### src/rtl/l1_clreq_arb_if.sv
// Handshake bundle between the L1 stream pointers, the request arbiter and the L2 channel.
// The arbiter uses the master modport; streams and L2 together form the slave side.
interface l1_clreq_arb_if #(
   parameter int nstreams  = 8,
   parameter int sid_width = $clog2(nstreams)
);
   logic [nstreams-1:0]  i_req_v;
   logic [nstreams-1:0]  i_req_r;
   logic                 o_req_v;
   logic                 o_req_r;
   logic [sid_width-1:0] o_req_sid;
   logic                 i_rsp_v;
   logic                 i_rsp_r;
   logic [sid_width-1:0] i_rsp_sid;
   logic [nstreams-1:0]  o_rsp_v;
   logic [nstreams-1:0]  o_idle;
   logic                 o_err;

   modport master (
      input  i_req_v,
      output i_req_r,
      output o_req_v,
      input  o_req_r,
      output o_req_sid,
      input  i_rsp_v,
      output i_rsp_r,
      input  i_rsp_sid,
      output o_rsp_v,
      output o_idle,
      output o_err
   );

   modport slave (
      output i_req_v,
      input  i_req_r,
      input  o_req_v,
      output o_req_r,
      input  o_req_sid,
      output i_rsp_v,
      input  i_rsp_r,
      output i_rsp_sid,
      input  o_rsp_v,
      input  o_idle,
      input  o_err
   );
endinterface

### src/rtl/l1_clreq_arb.sv
// Round-robin arbiter sharing the L2 cacheline-request channel among L1 streams, with
// per-stream outstanding throttling. Define L1_CLREQ_ARB_OREG_EN for a registered request stage.
module l1_clreq_arb #(
   parameter int nstreams  = 8,
   parameter int sid_width = $clog2(nstreams),
   parameter int max_out   = 4,
   parameter int out_width = $clog2(max_out + 1)
) (
   input  logic              clk,
   input  logic              reset,
   l1_clreq_arb_if.master    bus
);
   localparam logic [out_width-1:0] CNT_MAX = out_width'(max_out);
   localparam logic [nstreams-1:0]  ONE_HOT = {{(nstreams-1){1'b0}}, 1'b1};

   logic [out_width-1:0] cnt_q [nstreams];
   logic [out_width-1:0] cnt_d [nstreams];
   logic [sid_width-1:0] rr_ptr_q, rr_ptr_d;
   logic                 o_err_q, o_err_d;

   logic [nstreams-1:0]  elig;
   logic [nstreams-1:0]  inc;
   logic [nstreams-1:0]  dec;
   logic [nstreams-1:0]  zero;
   logic [sid_width-1:0] win;
   logic                 any_elig;
   logic                 req_open;
   logic                 gnt_act;
   logic                 rsp_in_range;

   for (genvar gi = 0; gi < nstreams; gi++) begin : g_stream
      assign zero[gi]        = (cnt_q[gi] == '0);
      assign elig[gi]        = bus.i_req_v[gi] & (cnt_q[gi] < CNT_MAX);
      assign inc[gi]         = gnt_act & (int'(win) == gi);
      assign dec[gi]         = bus.i_rsp_v & (int'(bus.i_rsp_sid) == gi);
      assign bus.o_rsp_v[gi] = dec[gi];
      assign bus.o_idle[gi]  = zero[gi];
   end

   assign rsp_in_range = (int'(bus.i_rsp_sid) < nstreams);
   assign bus.i_rsp_r  = 1'b1;
   assign bus.o_err    = o_err_q;

   // First eligible stream at or above rr_ptr, wrapping at nstreams.
   always_comb begin
      int idx;
      win      = '0;
      any_elig = 1'b0;
      idx      = 0;
      for (int k = 0; k < nstreams; k++) begin
         idx = int'(rr_ptr_q) + k;
         if (idx >= nstreams) idx = idx - nstreams;
         if (!any_elig && elig[idx]) begin
            any_elig = 1'b1;
            win      = sid_width'(idx);
         end
      end
   end

`ifdef L1_CLREQ_ARB_OREG_EN
   logic                 o_req_v_q, o_req_v_d;
   logic [sid_width-1:0] o_req_sid_q, o_req_sid_d;

   // The single entry may be refilled in the same cycle L2 drains it.
   assign req_open = ~o_req_v_q | bus.o_req_r;

   always_comb begin
      o_req_v_d   = o_req_v_q;
      o_req_sid_d = o_req_sid_q;
      if (gnt_act) begin
         o_req_v_d   = 1'b1;
         o_req_sid_d = win;
      end else if (bus.o_req_r) begin
         o_req_v_d   = 1'b0;
         o_req_sid_d = '0;
      end
   end

   assign bus.o_req_v   = o_req_v_q;
   assign bus.o_req_sid = o_req_sid_q;
`else
   assign req_open      = bus.o_req_r;
   assign bus.o_req_v   = any_elig;
   assign bus.o_req_sid = any_elig ? win : '0;
`endif

   assign gnt_act     = any_elig & req_open;
   assign bus.i_req_r = gnt_act ? (ONE_HOT << win) : '0;

   always_comb begin
      rr_ptr_d = rr_ptr_q;
      if (gnt_act) rr_ptr_d = (int'(win) == nstreams - 1) ? '0 : win + 1'b1;
   end

   // A grant and a response for the same stream cancel; a decrement at zero is an error.
   always_comb begin
      for (int i = 0; i < nstreams; i++) begin
         cnt_d[i] = cnt_q[i];
         if (inc[i] && !dec[i]) cnt_d[i] = cnt_q[i] + 1'b1;
         else if (dec[i] && !inc[i] && !zero[i]) cnt_d[i] = cnt_q[i] - 1'b1;
      end
   end

   assign o_err_d = o_err_q | (bus.i_rsp_v & (~rsp_in_range | (|(dec & zero))));

   always_ff @(posedge clk) begin
      if (reset) begin
         rr_ptr_q <= '0;
         o_err_q  <= 1'b0;
         for (int i = 0; i < nstreams; i++) cnt_q[i] <= '0;
`ifdef L1_CLREQ_ARB_OREG_EN
         o_req_v_q   <= 1'b0;
         o_req_sid_q <= '0;
`endif
      end else begin
         rr_ptr_q <= rr_ptr_d;
         o_err_q  <= o_err_d;
         for (int i = 0; i < nstreams; i++) cnt_q[i] <= cnt_d[i];
`ifdef L1_CLREQ_ARB_OREG_EN
         o_req_v_q   <= o_req_v_d;
         o_req_sid_q <= o_req_sid_d;
`endif
      end
   end
endmodule

### src/flat_wrapper.sv
// flat-port wrapper written by rule: the top's interface ports become plain ports
module l1_clreq_arb_flat 
#(
   parameter int nstreams  = 8,
   parameter int sid_width = $clog2(nstreams),
   parameter int max_out   = 4,
   parameter int out_width = $clog2(max_out + 1)
)
  (clk, reset, bus_i_req_v, bus_i_req_r, bus_o_req_v, bus_o_req_r, bus_o_req_sid, bus_i_rsp_v, bus_i_rsp_r, bus_i_rsp_sid, bus_o_rsp_v, bus_o_idle, bus_o_err);
  l1_clreq_arb_if #(.nstreams(nstreams), .sid_width(sid_width)) bus_i ();
  input  logic clk;
  input  logic reset;
  input wire logic [$bits(bus_i.i_req_v)-1:0] bus_i_req_v;
  output wire logic [$bits(bus_i.i_req_r)-1:0] bus_i_req_r;
  output wire logic [$bits(bus_i.o_req_v)-1:0] bus_o_req_v;
  input wire logic [$bits(bus_i.o_req_r)-1:0] bus_o_req_r;
  output wire logic [$bits(bus_i.o_req_sid)-1:0] bus_o_req_sid;
  input wire logic [$bits(bus_i.i_rsp_v)-1:0] bus_i_rsp_v;
  output wire logic [$bits(bus_i.i_rsp_r)-1:0] bus_i_rsp_r;
  input wire logic [$bits(bus_i.i_rsp_sid)-1:0] bus_i_rsp_sid;
  output wire logic [$bits(bus_i.o_rsp_v)-1:0] bus_o_rsp_v;
  output wire logic [$bits(bus_i.o_idle)-1:0] bus_o_idle;
  output wire logic [$bits(bus_i.o_err)-1:0] bus_o_err;
  assign bus_i.i_req_v = bus_i_req_v;
  assign bus_i_req_r = bus_i.i_req_r;
  assign bus_o_req_v = bus_i.o_req_v;
  assign bus_i.o_req_r = bus_o_req_r;
  assign bus_o_req_sid = bus_i.o_req_sid;
  assign bus_i.i_rsp_v = bus_i_rsp_v;
  assign bus_i_rsp_r = bus_i.i_rsp_r;
  assign bus_i.i_rsp_sid = bus_i_rsp_sid;
  assign bus_o_rsp_v = bus_i.o_rsp_v;
  assign bus_o_idle = bus_i.o_idle;
  assign bus_o_err = bus_i.o_err;
  l1_clreq_arb #(.nstreams(nstreams), .sid_width(sid_width), .max_out(max_out), .out_width(out_width)) u_core (.clk(clk), .reset(reset), .bus(bus_i));
endmodule
### config.mk
export PLATFORM = ihp-sg13g2
export DESIGN_NAME = l1_clreq_arb_flat
export DESIGN_NICKNAME = d
export VERILOG_FILES = /design/src/rtl/l1_clreq_arb_if.sv /design/src/rtl/l1_clreq_arb.sv /design/src/flat_wrapper.sv
export SDC_FILE = /design/constraint.sdc
export NUM_CORES = 1
export LEC_CHECK = 0
export ABC_AREA = 1
export BUFFER_PORTS_ARGS = -buffer_cell sg13g2_buf_2
export CAP_MARGIN = 20
export CORE_UTILIZATION = 55
export DETAILED_ROUTE_END_ITERATION = 6
export GPL_ROUTABILITY_DRIVEN = 0
export PLACE_DENSITY = 0.78
export SETUP_SLACK_MARGIN = 0.2
export SYNTH_ARGS = -nofsm -noshare
export SYNTH_HDL_FRONTEND = slang
export SYNTH_SLANG_ARGS = --single-unit
### constraint.sdc
create_clock -name clk -period 2.7 [get_ports clk]
set_input_delay 0.54 -clock clk [delete_from_list [all_inputs] [get_ports clk]]
set_output_delay 0.54 -clock clk [all_outputs]
set_load 0.005 [all_outputs]
### ihp-sg13g2_excerpts/config.mk
# From ihp-sg13g2/config.mk (excerpt)
# A value set with ?= is a default, which the design's own settings replace.
export DONT_USE_CELLS += \
sg13g2_lgcp_1 \
sg13g2_sighold \
sg13g2_slgcp_1 \
sg13g2_dfrbp_2
export IO_PLACER_V ?= Metal2
export IO_PLACER_H ?= Metal3
export MIN_ROUTING_LAYER    ?= Metal2
export MAX_ROUTING_LAYER    ?= Metal5
### ihp-sg13g2_excerpts/tech.lef
# From ihp-sg13g2/lef/sg13g2_tech.lef (excerpt)
LAYER Metal2
  TYPE ROUTING ;
  DIRECTION VERTICAL ;
  PITCH 0.48 ;
  WIDTH 0.20 ;
END Metal2
LAYER Metal3
  TYPE ROUTING ;
  DIRECTION HORIZONTAL ;
  PITCH 0.42 ;
  WIDTH 0.20 ;
END Metal3
LAYER Metal4
  TYPE ROUTING ;
  DIRECTION VERTICAL ;
  PITCH 0.48 ;
  WIDTH 0.20 ;
END Metal4
LAYER Metal5
  TYPE ROUTING ;
  DIRECTION HORIZONTAL ;
  PITCH 0.42 ;
  WIDTH 0.20 ;
END Metal5
# From ihp-sg13g2/lef/sg13g2_stdcell.lef (excerpt)
SITE CoreSite
  CLASS CORE ;
  SIZE 0.48 BY 3.78 ;
END CoreSite
### ihp-sg13g2_excerpts/setRC.tcl
# From ihp-sg13g2/setRC.tcl (excerpt)
# Resistance in kohm and capacitance in pF, per um of wire. Final timing uses extracted values instead.
set_layer_rc -layer Metal2 -resistance 2.53519E-03 -capacitance 1.69121E-04
set_layer_rc -layer Metal3 -resistance 1.54329E-03 -capacitance 1.82832E-04
set_layer_rc -layer Metal4 -resistance 6.31424E-04 -capacitance 1.66454E-04
set_layer_rc -layer Metal5 -resistance 6.84051E-04 -capacitance 8.57431E-05
set_wire_rc -signal -resistance 2.07259E-03 -capacitance 1.73072E-04
set_wire_rc -clock -resistance 2.48603E-03 -capacitance 1.44812E-04
### ihp-sg13g2_excerpts/cells.lib
/* Excerpt of the cell library that the flow read, with its values unchanged. Cells: for some kinds
   of gate, the type with the most total area after synthesis of run 1. Some cells of the worst
   setup path after synthesis of run 1 are included. Delay tables are given for some arcs of that
   path. Further tables are examples, with their first few index points only. Other cells,
   attributes and tables are omitted. */
/* ihp-sg13g2/lib/sg13g2_stdcell_typ_1p20V_25C.lib */
library (sg13g2_stdcell_typ_1p20V_25C) {
  delay_model : table_lookup;
  capacitive_load_unit (1,pf);
  leakage_power_unit : "1pW";
  time_unit : "1ns";
  voltage_unit : "1V";
  nom_temperature : 25;
  nom_voltage : 1.2;
  operating_conditions (sg13g2_stdcell_typ_1p20V_25C) {
    process : 1;
    temperature : 25;
    voltage : 1.2;
  }
  lu_table_template (TIMING_DELAY_7x7ds1) {
    variable_1 : input_net_transition;
    variable_2 : total_output_net_capacitance;
  }
  power_lut_template (passive_POWER_7x1ds1) {
    variable_1 : input_transition_time;
  }
  cell (sg13g2_a21oi_1) {
    area : 9.072;
    cell_leakage_power : 114.477;
    pin (Y) {
      direction : "output";
      function : "!((A1*A2)+B1)";
      max_capacitance : 0.3;
    }
    pin (A1) {
      direction : "input";
      capacitance : 0.00301392;
    }
    pin (A2) {
      direction : "input";
      capacitance : 0.00304949;
    }
    pin (B1) {
      direction : "input";
      capacitance : 0.00287829;
    }
  }
  cell (sg13g2_dfrbpq_1) {
    area : 48.9888;
    cell_leakage_power : 510.516;
    pin (Q) {
      direction : "output";
      function : "IQ";
      max_capacitance : 0.3;
    }
    pin (CLK) {
      direction : "input";
      capacitance : 0.00276968;
      internal_power () {
        rise_power (passive_POWER_7x1ds1) {
          index_1 ("0.0186, 0.0966, 0.174");
          values ( \
            "0.0110468, 0.0106605, 0.0106869" \
          );
        }
      }
    }
    pin (D) {
      direction : "input";
      capacitance : 0.00141962;
    }
    pin (RESET_B) {
      direction : "input";
      capacitance : 0.00508666;
    }
    ff (IQ,IQN) {
      clear : "RESET_B'";
      clocked_on : "CLK";
      next_state : "D";
    }
  }
  cell (sg13g2_inv_1) {
    area : 5.4432;
    cell_leakage_power : 63.0032;
    pin (Y) {
      direction : "output";
      function : "!(A)";
      max_capacitance : 0.3;
    }
    pin (A) {
      direction : "input";
      capacitance : 0.00286745;
    }
  }
  cell (sg13g2_nand2_2) {
    area : 10.8864;
    pin (Y) {
      direction : "output";
      function : "!(A*B)";
      max_capacitance : 0.6;
      timing () {
        related_pin : "B";
        timing_sense : negative_unate;
        timing_type : combinational;
        cell_fall (TIMING_DELAY_7x7ds1) {
          index_1 ("0.0186, 0.0966, 0.174, 0.3294, 0.6408, 1.263, 2.5074");
          index_2 ("0.001, 0.0468, 0.078, 0.1296, 0.216, 0.36, 0.6");
          values ( \
            "0.0335398, 0.133185, 0.199677, 0.309473, 0.493418, 0.799786, 1.31017", \
            "0.0573555, 0.170153, 0.237361, 0.347459, 0.53152, 0.838136, 1.34871", \
            "0.0707263, 0.201703, 0.271956, 0.383336, 0.567648, 0.874229, 1.38559", \
            "0.0874377, 0.253501, 0.332187, 0.450887, 0.638709, 0.946017, 1.45676", \
            "0.109149, 0.33448, 0.431088, 0.567201, 0.771483, 1.08904, 1.60204", \
            "0.141235, 0.454795, 0.580609, 0.752435, 0.993675, 1.34648, 1.8855", \
            "0.190172, 0.620193, 0.797667, 1.02807, 1.33693, 1.76615, 2.37824" \
          );
        }
      }
    }
    pin (A) {
      direction : "input";
      capacitance : 0.00559162;
    }
    pin (B) {
      direction : "input";
      capacitance : 0.00571313;
    }
  }
  cell (sg13g2_nand3_1) {
    area : 9.072;
    cell_leakage_power : 87.1848;
    pin (Y) {
      direction : "output";
      function : "!(A*B*C)";
      max_capacitance : 0.3;
    }
    pin (A) {
      direction : "input";
      capacitance : 0.00287977;
    }
    pin (B) {
      direction : "input";
      capacitance : 0.00300949;
    }
    pin (C) {
      direction : "input";
      capacitance : 0.00297917;
    }
  }
  cell (sg13g2_nor3_2) {
    area : 16.3296;
    pin (Y) {
      direction : "output";
      function : "!(A+B+C)";
      max_capacitance : 0.6;
      timing () {
        related_pin : "C";
        timing_sense : negative_unate;
        timing_type : combinational;
        cell_rise (TIMING_DELAY_7x7ds1) {
          index_1 ("0.0186, 0.0966, 0.174, 0.3294, 0.6408, 1.263, 2.5074");
          index_2 ("0.001, 0.0468, 0.078, 0.1296, 0.216, 0.36, 0.6");
          values ( \
            "0.0462979, 0.253526, 0.390759, 0.617562, 0.997037, 1.62928, 2.68308", \
            "0.0695274, 0.282839, 0.420789, 0.648393, 1.02916, 1.66096, 2.71514", \
            "0.0837911, 0.313448, 0.451341, 0.678827, 1.05892, 1.69223, 2.74592", \
            "0.103388, 0.372808, 0.514885, 0.74282, 1.1224, 1.75539, 2.80949", \
            "0.131708, 0.469908, 0.631673, 0.872589, 1.25616, 1.88833, 2.94145", \
            "0.171893, 0.606864, 0.806901, 1.08925, 1.50625, 2.1514, 3.20189", \
            "0.229713, 0.794729, 1.05377, 1.40776, 1.91268, 2.63493, 3.73142" \
          );
        }
      }
    }
    pin (A) {
      direction : "input";
      capacitance : 0.00575969;
    }
    pin (B) {
      direction : "input";
      capacitance : 0.0057518;
    }
    pin (C) {
      direction : "input";
      capacitance : 0.00557185;
    }
  }
}
**Word-level counts from Yosys, hierarchy flattened**

Memories as Yosys holds them, arrays and structs flattened.
Index checks and enable logic that the tools add are counted.

- $add $sub $neg: 32
- $mul: 0
- Div/mod/pow operators: 0
- $lt $le $gt $ge: 24
- Eq/ne operators: 14
- Shift-type cells: 1
- Multiplexer cells: 78
- Bitwise gates (word level): 36
- Reductions and logical operators: 73

Operator list:

| cell | number |
|---|---|
| $lt 32x5->1 const B | 8 |
| $mux 32 | 8 |
| $ge 32x5->1 const B | 7 |
| $sub 32x5->32 const B | 7 |
| $mux 3 | 34 |
| $logic_and 1x1->1 | 31 |
| $logic_not 1->1 | 31 |
| $logic_not 3->1 | 10 |
| $add 3x1->3 const B | 9 |
| $mux 1 | 27 |
| $and 1x1->1 | 26 |
| $bmux 1 s3 | 8 |
| $eq 3x3->1 const B | 8 |
| $lt 3x3->1 const B | 8 |
| $sub 3x1->3 const B | 8 |
| $add 3x3->4 const B | 4 |
| $eq 3x2->1 const B | 4 |
| $or 1x1->1 | 9 |
| $add 3x2->4 const B | 2 |
| $and 8x8->8 | 1 |
| $mux 8 | 1 |
| $reduce_or 8->1 | 1 |
| $shl 1x3->8 const A | 1 |
| $eq 3x1->1 const B | 2 |
| 3 further kinds | 3 |

- Bits in registers: 4
- Latch bits: 0
- Bits in writable memories: 24
- Bits in read-only memories: 0
- Memories: 1

Memory list:

| name | depth | bits a word | rd ports | clocked after Yosys merged registers in | wr ports | RTL line | source |
|---|---|---|---|---|---|---|---|
| u_core.cnt_q | 8 | 3 | 8 | 0 | 8 | l1_clreq_arb.sv:16 | `logic [out_width-1:0] cnt_q [nstreams];` |

**Longest topological paths before layout**

Gate-level depths: netlist of run 1.
An unclocked memory read counts as a cell.

- Word-level depth: 36
- Depth in mapped cells: 23
- Gate-level depth less buffers: 22

**Worst setup path before layout of run 1**

Ideal clock, no wire load.

- Path type: input to output
- From: input port bus_i_req_v[1]
- To: output port bus_i_req_r[7]
- Arrival: 1.705 ns
- Path slack: 0.455 ns
- Stages on the path: 14
- Path buffers: 1
- Cells stage by stage: nand3_1 nand3_1 nand3_1 nand2_1 nor2_2 nand3_1 nor3_2 nand3_1 nand2_1 nor2b_1 nor2b_2 buf_8 nand2_2 nor2_2

- Longest elaborated chain between the ends: 28

RTL lines:

| item | RTL line | source |
|---|---|---|
| start, declared | flat_wrapper.sv:13 | `input wire logic [$bits(bus_i.i_req_v)-1:0] bus_i_req_v;` |
| $and 1x1->1 (*) | l1_clreq_arb.sv:33 | `assign elig[gi] = bus.i_req_v[gi] & (cnt_q[gi] < CNT_MAX);` |
| $bmux 1 s3 | l1_clreq_arb.sv:53 | `if (!any_elig && elig[idx]) begin` |
| $mux 1 (implied by the code) (2 in series) | l1_clreq_arb.sv:53 |  |
| $mux 1 | l1_clreq_arb.sv:53 |  |
| $logic_not 1->1 | l1_clreq_arb.sv:53 |  |
| $logic_and 1x1->1 | l1_clreq_arb.sv:53 |  |
| $mux 1 | l1_clreq_arb.sv:53 |  |
| $logic_not 1->1 | l1_clreq_arb.sv:53 |  |
| [... 11 more ...] | - |  |
| $logic_not 1->1 | l1_clreq_arb.sv:53 |  |
| $logic_and 1x1->1 | l1_clreq_arb.sv:53 |  |
| $mux 1 | l1_clreq_arb.sv:53 |  |
| $logic_not 1->1 | l1_clreq_arb.sv:53 |  |
| $logic_and 1x1->1 | l1_clreq_arb.sv:53 |  |
| $mux 3 or $mux 1 (tied branches) | l1_clreq_arb.sv:53 |  |
| $shl 1x3->8 or $and 1x1->1 (tied branches) | l1_clreq_arb.sv:88, l1_clreq_arb.sv:87 |  |
| $mux 8 (*) | l1_clreq_arb.sv:88 | `assign bus.i_req_r = gnt_act ? (ONE_HOT << win) : '0;` |
| end, declared | flat_wrapper.sv:14 | `output wire logic [$bits(bus_i.i_req_r)-1:0] bus_i_req_r;` |

Every way passes the cells marked *; elsewhere a longest branch is shown, timed or not. The select of a mux whose other input is x is not followed.

**Final worst setup path of run 1**

- From: input port bus_i_req_v[0]
- To: output port bus_i_req_r[1]

The elaborated chain is that of the path after synthesis.

**The excerpt's cells in the synthesized netlist of run 1**

Instances and area:

| cell type | number | area of all instances (um^2) |
|---|---|---|
| dfrbpq_1 | 28 | 1371.7 |
| nand3_1 | 68 | 616.9 |
| inv_1 | 60 | 326.6 |
| a21oi_1 | 28 | 254.0 |
| nand2_2 | 11 | 119.8 |
| nor3_2 | 2 | 32.7 |
| types not in the excerpt (24) | 201 | 1792.4 |
| total | 398 | 4514.0 |

**Cell delays on the worst setup path before layout of run 1**

Ideal clock, no wire load.

- Path type: input to output
- Input arrival: 0.5400 ns

Arcs:

| cell type | timing arc | edges | input transition (ns) | load capacitance (pF) | arc delay (ns) | output arrival (ns) |
|---|---|---|---|---|---|---|
| nand3_1 | C->Y | fall->rise | 0.0000 | 0.0062 | 0.0385 | 0.5785 |
| nand3_1 | B->Y | rise->fall | 0.0492 | 0.0058 | 0.0933 | 0.6717 |
| nand3_1 | B->Y | fall->rise | 0.0774 | 0.0062 | 0.0677 | 0.7395 |
| nand2_1 | B->Y | rise->fall | 0.0527 | 0.0145 | 0.1051 | 0.8446 |
| nor2_2 | A->Y | fall->rise | 0.0964 | 0.0089 | 0.0889 | 0.9335 |
| nand3_1 | A->Y | rise->fall | 0.0613 | 0.0111 | 0.1219 | 1.0554 |
| nor3_2 | C->Y | fall->rise | 0.1185 | 0.0058 | 0.0966 | 1.1520 |
| nand3_1 | A->Y | rise->fall | 0.0878 | 0.0088 | 0.1175 | 1.2694 |
| nand2_1 | A->Y | fall->rise | 0.1047 | 0.0059 | 0.0642 | 1.3336 |
| nor2b_1 | A->Y | rise->fall | 0.0508 | 0.0055 | 0.0431 | 1.3768 |
| nor2b_2 | A->Y | fall->rise | 0.0318 | 0.0087 | 0.0575 | 1.4343 |
| buf_8 | A->X | rise->rise | 0.0558 | 0.0383 | 0.0886 | 1.5229 |
| nand2_2 | B->Y | rise->fall | 0.0339 | 0.0198 | 0.0803 | 1.6032 |
| nor2_2 | B->Y | fall->rise | 0.0772 | 0.0167 | 0.1015 | 1.7047 |

- Arrival: 1.7047 ns
- Required time: 2.1600 ns
- Path slack: 0.4553 ns

==> results of run 1 <==
## cell usage after synthesis, types with 2 or more instances
master     n
nand3b_1   3
buf_1      3
inv_1     60
o21ai_1    9
inv_2      2
nor3_2     2
a21oi_2    2
nor3_1    23
a22oi_1    6
nand3_1   68
a21oi_1   28
nand2_1   79
nand4_1    8
a21o_1     3
nand2_2   11
nor2_2     7
and2_1     3
dfrbpq_1  28
nor2_1    22
xnor2_1    8
and3_1     3
nor2b_2    2
nor2b_1    7
nand2b_1   5
## report_power, final
group	switching [µW]	total, µW	internal, µW
Clock	89.8	159	68.8
Combinational	1360	2400	1030
Sequential	66.0	806	740
## state kept, by name, summed over array words and instances (netlist names)
| register | count |
|---|---|
| u_core.rr_ptr_q | 3 |
| u_core.cnt_q | 24 |
| u_core.bus.o_err | 1 |
## stage by stage
stage                     TNS [ps]  utilization (%)  hold WS (ps)
after floorplan                  0                -           288
after global placement           0             65.4           305
after detailed placement         0             65.4           303
after CTS                        0             70.0           318
after global routing          -313             76.5           342
final                            0             76.5           319
## kinds of logic (layout without fill, tap and decap cells)
kind of cell	Yosys count	in the layout	synth area share [%]
AOI/OAI and AO/OA	49	49	10.7
xor gates and xnor gates	8	8	2.57
buffers and inverters	68	195	9.08
DFF	28	28	30.4
other	1	29	0.161
and+or+nand+nor	244	244	47.1
## timing repair
item / 4_1_cts / 5_1_grt
resized for setup: 24 / 35
setup buffers: 26 / 46
endpoints found under the setup margin: 17 / 30
pin swaps: 15 / 34
## how the worst min path moves through the flow
stage,end
floorplan,u_core.cnt_q[0][15]
global placement,u_core.cnt_q[0][15]
detailed placement,u_core.cnt_q[0][3]
CTS,u_core.cnt_q[0][3]
global route,u_core.cnt_q[0][0]
finish,u_core.cnt_q[0][3]
## layout make-up
class / count / area, µm² / area share (%)
Clock buffer: 5 / 72.6 / 1.21
Inverter: 62 / 363 / 6.05
Multi-Input combinational cell: 301 / 2810 / 46.8
Sequential cell: 28 / 1380 / 23.0
Tie cell: 29 / 210 / 3.51
Timing Repair Buffer: 128 / 1170 / 19.5
## worst max-delay path, stage by stage
cell and delay, ps:
buf_2 60, nand3_1 50, nand3_1 130, nand3_1 110
nand2_2 90, nor2_2 80, nand3_1 120, buf_2 120
nor3_2 90, nand3_1 130, buf_2 120, nand3_1 50
nand2_2 130, buf_1 110, nor3_2 120, buf_2 110
## metal layers
layer | vias up | global-route usage, % | routed length (µm)
Metal3 | 214 | 13.6 | 4710
Metal1 | 1623 | - | -
Metal4 | 11 | 0.513 | 1060
Metal2 | 1421 | 24.4 | 6090
Metal5 | - | 0 | 55
==> impl_metrics.yaml, run 1 <==
outcome:
  outcome: "completed"
synthesis:
  synth.distinct_cells: 30
  synth_area_leaders: "dfrbpq_1, nand3_1, nand2_1"
  syn_area_mm2: 0.00451
  synth_seq_cells: 28
  synth_top_area_share_pct: 30.4
  avgSynthCellArea_um2: 11.3
  synthFlopType: "dfrbpq_1"
  yosysWarnings: 1
  syn_inst: 398
  synth_largest_area_cell: "dfrbpq_1"
  seq_area_frac_synth_pct: 30.4
sta:
  rsz0062_at_grt: "yes"
  hold_viol_final: 0
  worst_pin_slew_ps: 324
  skew_ps: 7.34
  setup_ws_ps: 9.95
  drv_fanout: 0
  min_period_over_period_pct: 99.6
  max_slew_margin_pct: 87.1
  min_period_ps: 2690
  setup_violations: 0
  drv_slew: 0
  fmax_mhz: 372
critical_path:
  end_kind: "primary output"
  path_max_fanout: 5
  crit_start: "bus_i_req_v[0]"
  cp.required_ps: 2160
  crit_type: "in -> out"
  reg2reg_from: "u_core.rr_ptr_q[0]"
  r2r_cells: 24
  critPathArrivalTime_ps: 2150
  start_kind: "primary input"
  r2r_end: "u_core.cnt_q[0][17]"
  worst-r2r-setup-slack_ps: 120
  crit_end: "bus_i_req_r[1]"
global_routing:
  antenna_found_initial: 0
  grt_pass1_vias: 2876
  overflow: 0
  grt_usage_pct: 9.27
  grt_pass1_wl_mm: 16.9
  grt_max_degree: 9
detailed_routing:
  antenna_left: 0
  avgRoutedWirePerCell_um: 21.6
  wl_mm: 11.9
  drc: 0
  vias_per_cell: 5.91
  initialDrtViolationCount: 237
  dr.pass1.iters: 4
  vias: 3269
cts:
  cts-root-buf: "buf_4"
  hold_buffers: 0
  cts_tree: "built"
  clk_pin_slew_ps: 50
  htree_levels: 2
  clockBufferDepth: 2
  clock-sinks: 28
  clk_latency_ps: 200
  numCtsBuffers: 5
job:
  drv_cap: 0
die:
  tap_cells: 0
  fp.dieW_um: 126
  io_pins: 45
  dieArea_mm2: 0.0158
  core_area_mm2: 0.00785
  rows: 23
  die_height_um: 126
  start_util_pct: 57.5
power:
  finalPower_uw: 3360
  p_leak_uw: 0.145
  power_density_mw_per_mm2: 561
  ir_drop_mv: 13.1
layout:
  synthToLayoutAreaGrowth_pct: 32.9
  nets: 570
  n_antenna_cell: 0
  fillCellCount: 390
  drive_above_1_share_pct: 21.7
  final_area_mm2: 0.00600
  stdcell_count: 553
  mostFrequentLayoutCells: "nand2_1, nand3_1, buf_1"
  layout.cells.most_common: "nand2_1"
place:
  hpwl_mm: 8.06
  dpl_cell_area_mm2: 0.00513
  dp_slack_ps: 20.6
  dp.cells: 476
  place.port_buffers: 43
worst_hold_path:
  worstHoldStart: "u_core.cnt_q[0][3]"
  hold_class: "reg -> reg"
  worstHoldPathCells: 2
Note: power is estimated with default switching activity, not from simulation.
==> inputs of run 2 (changes only) <==
Settings changed: BUFFER_PORTS_ARGS -buffer_cell sg13g2_buf_2 to unset, CORE_UTILIZATION 55 to 64, DONT_BUFFER_PORTS set to 1, PLACE_DENSITY 0.78 to 0.82.
==> run 2 against run 1 <==
Net effect:
- final area shrank 12%
- setup slack gained 59 ps
- combinational power shrank 20%
- critical path type is now reg -> out
- highest routed layer unchanged
==> impl_metrics.yaml, run 2 (same netlist as run 1, synthesis figures left out) <==
worst_hold_path:
  hold_end: "u_core.cnt_q[0][3]"
  worstHoldStart: "u_core.cnt_q[0][3]"
  hold_class: "reg -> reg"
  worstHoldPathCells: 2
cts:
  cts_tree: "built"
  clock-sinks: 28
  htree_levels: 2
  clk_latency_ps: 200
  numCtsBuffers: 5
  clockBufferDepth: 2
  clk_pin_slew_ps: 50
  cts-root-buf: "buf_4"
sta:
  holdWs_ps: 322
  drv_fanout: 0
  drv_slew: 0
  fmax_mhz: 380
  worst_pin_slew_ps: 448
  setup_violations: 0
  hold_viol_final: 0
  setup_ws_ps: 69.3
  final.setup.tns_ps: 0
  rsz0062_at_grt: "yes"
  skew_ps: 7.42
  min_period_over_period_pct: 97.4
  max_slew_margin_pct: 82.1
  min_period_ps: 2630
outcome:
  outcome: "completed"
layout:
  stdcell_count: 484
  registers.top_by_ff_count: "u_core.cnt_q"
  synthToLayoutAreaGrowth_pct: 17.3
  nets: 501
  drive_above_1_share_pct: 13.8
  largest_register_ffs: 24
  final_area_mm2: 0.00530
  fillCellCount: 314
  mostFrequentLayoutCells: "nand3_1, nand2_1, inv_1"
  n_antenna_cell: 0
detailed_routing:
  vias_per_cell: 6.15
  avgRoutedWirePerCell_um: 21.3
  initialDrtViolationCount: 206
  drc: 0
  wl_metal2_mm: 5.23
  metal4WireLength_um: 793
  vias: 2976
  antenna_left: 0
  wl_mm: 10.3
  routed-wl-metal3_mm: 4.28
  dr.pass1.iters: 4
die:
  rows: 21
  core_area_mm2: 0.00663
  fp.dieW_um: 119
  start_util_pct: 68.1
  io_pins: 45
  die_height_um: 119
  dieArea_mm2: 0.0142
  tap_cells: 0
global_routing:
  grt_pass1_vias: 2728
  grt_usage_pct: 9.86
  grt_max_degree: 23
  grt_pass1_wl_mm: 16.1
  overflow: 0
  antenna_found_initial: 0
place:
  dpl_cell_area_mm2: 0.00470
  hpwl_mm: 7.69
  place.port_buffers: 0
  dp_slack_ps: 91.7
  dp.cells: 427
critical_path:
  r2r_cells: 22
  path_max_fanout: 8
  r2r_end: "u_core.cnt_q[0][4]"
  crit_type: "reg -> out"
  cp.required_ps: 2160
  start_kind: "flip-flop"
  worst-r2r-setup-slack_ps: 210
  critPathArrivalTime_ps: 2090
  end_kind: "primary output"
  reg2reg_from: "u_core.rr_ptr_q[0]"
power:
  p_leak_uw: 0.107
  power_density_mw_per_mm2: 546
  ir_drop_mv: 5.70
job:
  drv_cap: 0
==> run 2: cell count changes in the layout (fill, tap and decap cells not counted), moves of 2 or more <==
cell,before,now
nand2_1,70,68
buf_1,68,51
nand2_2,20,22
buf_8,8,1
buf_2,49,5
nor2_2,10,8
nor2_1,19,21
==> run 2: metrics by stage <==
| step | total power (µW) | util (%) |
|---|---|---|
| after global routing | 3120 | 79.9 |
| after detailed placement | 2290 | 70.9 |
| after CTS | 2610 | 75.9 |
| after floorplan | 1990 | - |
| final | 2890 | 79.9 |
| after global placement | 2260 | 70.9 |
==> run 2: worst max-delay path by stage <==
stage,from,to,slack (ps),cells past startpoint
floorplan,bus_i_req_v[1],bus_i_req_r[7],460,14
global placement,bus_i_req_v[1],u_core.cnt_q[0][11],210,17
detailed placement,bus_i_req_v[1],u_core.cnt_q[0][4],90,18
CTS,u_core.rr_ptr_q[1],bus_i_req_r[0],210,15
global route,u_core.rr_ptr_q[0],bus_i_req_r[5],-70,14
finish,u_core.rr_ptr_q[0],bus_i_req_r[5],70,14
==> run 2: final cells by class <==
cell class / count / area (µm²) / area share (%)
multi-input cells: 301 / 2810 / 53.0
tie cells: 29 / 210 / 3.97
repair buffers: 59 / 468 / 8.84
flip-flops and latches: 28 / 1380 / 26.0
clock buffers: 5 / 72.6 / 1.37
inverters: 62 / 361 / 6.82
==> run 2: layer usage <==
layer | global-route usage [%] | share of wire (%) | vias up
Metal5 | 0 | 0.28 | -
Metal3 | 15.0 | 41 | 154
Metal4 | 0.302 | 7.7 | 3
Metal1 | - | - | 1484
Metal2 | 25.5 | 51 | 1335
==> run 2: worst max-delay path, stage by stage (launching register included) <==
cell      delay [ps]
dfrbpq_2         240
buf_4            140
nand2_1           60
xnor2_1          120
buf_1             90
nand3_1           50
nand2_2           80
nor2_2            80
nand3_1          170
nor3_2           120
nand3_1          200
buf_1            130
nand3_1           60
nand2_2          150
nor3_2           210
==> run 2: where the power goes <==
part | total, µW | internal, µW | switching (µW)
clock network | 155 | 68.7 | 85.9
registers | 811 | 740 | 70.7
logic | 1930 | 732 | 1190
total | 2890 | 1540 | 1350
==> run 2: timing repair <==
| item | 4_1_cts | 5_1_grt |
|---|---|---|
| setup endpoints to repair | 14 | 33 |
| resized for setup | 18 | 22 |
| hold buffers | 0 | 0 |
| setup buffers | 28 | 24 |
| pin swaps | 13 | 23 |
==> inputs of run 3 (changes only) <==
Settings changed: PLACE_DENSITY 0.82 to 0.91.
==> run 3 against run 2 <==
Net effect:
- register-to-register slack got worse by 110 ps
- final area increased by 3.4%
- global-route usage increased by 0.28 points
- count of clock-buffer cells in the layout unchanged
- sequential cell count unchanged
- critical path depth decreased by 1
- routed wire length increased by 18%
- via count increased by 10%
- fmax decreased by 1.7%
- hold slack got worse by 1.3 ps
- first-iteration DRC count increased by 50%
- critical path type unchanged
- highest routed layer unchanged
==> impl_metrics.yaml, run 3 (same netlist as run 1, synthesis figures left out) <==
outcome:
  outcome: "completed"
detailed_routing:
  initialDrtViolationCount: 308
  vias_per_cell: 6.61
  dr.pass1.iters: 5
  vias: 3283
  drc: 0
  avgRoutedWirePerCell_um: 24.4
  antenna_left: 0
  wl_mm: 12.1
cts:
  clk_pin_slew_ps: 50
  cts_tree: "built"
  numCtsBuffers: 5
  clk_latency_ps: 200
  clockBufferDepth: 2
  cts-root-buf: "buf_4"
  htree_levels: 2
  hold_buffers: 0
  clock-sinks: 28
layout:
  registers.top_by_ff_count: "u_core.cnt_q"
  n_antenna_cell: 0
  mostFrequentLayoutCells: "nand3_1, nand2_1, buf_1"
  drive_above_1_share_pct: 17.7
  layout.cells.most_common: "nand3_1"
  nets: 514
  synthToLayoutAreaGrowth_pct: 21.3
  fillCellCount: 269
  final_area_mm2: 0.00548
  largest_register_ffs: 24
worst_hold_path:
  worstHoldStart: "u_core.cnt_q[0][0]"
  hold_class: "reg -> reg"
critical_path:
  crit_start: "u_core.rr_ptr_q[0]"
  reg2reg_from: "u_core.rr_ptr_q[0]"
  cp.required_ps: 2160
  end_kind: "primary output"
  start_kind: "flip-flop"
  path_max_fanout: 5
  critPathArrivalTime_ps: 2140
  crit_type: "reg -> out"
die:
  io_pins: 45
  core_area_mm2: 0.00663
  fp.dieW_um: 119
  die_height_um: 119
  rows: 21
  dieArea_mm2: 0.0142
  start_util_pct: 68.1
  tap_cells: 0
global_routing:
  grt_util_metal4_pct: 0.403
  grt_pass1_vias: 2702
  grt_max_degree: 23
  grt_usage_pct: 10.1
  use_metal2_pct: 28.0
  grt_pass1_wl_mm: 16.3
  antenna_found_initial: 0
  gr-max-usage-layer: "Metal2"
  grtUsagemetal3_pct: 13.9
  overflow: 0
sta:
  holdWs_ps: 321
  min_period_ps: 2680
  max_slew_margin_pct: 82.9
  setup_ws_ps: 24.8
  rsz0062_at_grt: "yes"
  drv_fanout: 0
  skew_ps: 4.82
  final.setup.tns_ps: 0
  hold_viol_final: 0
  min_period_over_period_pct: 99.1
  fmax_mhz: 374
  drv_slew: 0
  setup_violations: 0
  worst_pin_slew_ps: 430
place:
  hpwl_mm: 7.89
  dp_slack_ps: 32.8
  dpl_cell_area_mm2: 0.00470
  place.port_buffers: 0
job:
  drv_cap: 0
run 3: cell types whose count changed in the layout (fill, tap and decap cells not counted), moves of 3 or more:
cell,change
nand2_1,-7
nand2_2,+7
buf_1,+6
buf_2,+6
inv_2,+3
nor2_1,-3
nor2_2,+3
run 3: cell type report:
cell class | instances | area [µm²] | share of cell area, %
timing repair buffer | 72 | 599 | 10.9
sequential | 28 | 1380 | 25.1
inverter | 62 | 361 | 6.59
multi-input combinational | 301 | 2860 | 52.2
clock buffer | 5 | 72.6 | 1.33
tie | 29 | 210 | 3.84
run 3: per-layer routing:
layer / vias to the layer above / wire length (µm)
Metal5: - / 15
Metal4: 2 / 1560
Metal3: 299 / 4400
Metal2: 1478 / 6170
Metal1: 1504 / -
run 3: final timing paths:
path,slack (ps),cells past startpoint,endpoint
max,20,13,bus_i_req_r[7]
min,320,2,u_core.cnt_q[0][0]
max reg2reg,100,20,u_core.cnt_q[0][16]
min reg2reg,320,2,u_core.cnt_q[0][0]
run 3: repair_timing:
| item | 4_1_cts | 5_1_grt |
|---|---|---|
| pin swaps | 10 | 40 |
| endpoints found under the setup margin | 14 | 32 |
| gates resized for setup | 14 | 48 |
| setup buffers | 27 | 38 |
run 3: through the flow:
stage | utilization, % | cells
floorplan | - | 426
global placement | 70.9 | 427
detailed placement | 70.9 | 427
CTS | 75.7 | 459
global route | 82.6 | 497
finish | 82.6 | 497
run 3: critical path, stage by stage (launching register included):
cell and delay [ps]:
dfrbpq_2 240, xnor2_1 230, nand3_1 200, nand3_1 90, nand2_2 90, buf_2 100, nor3_2 150, nand3_1 170
nand2_1 90, nor2_1 60, nand3_1 70, nor2b_2 170, nand2_2 110, nor2_2 150
Power of run 3 is left out: the tool's default activity adds up to more than one toggle a clock period on the data nets, which glitch-free logic cannot reach.
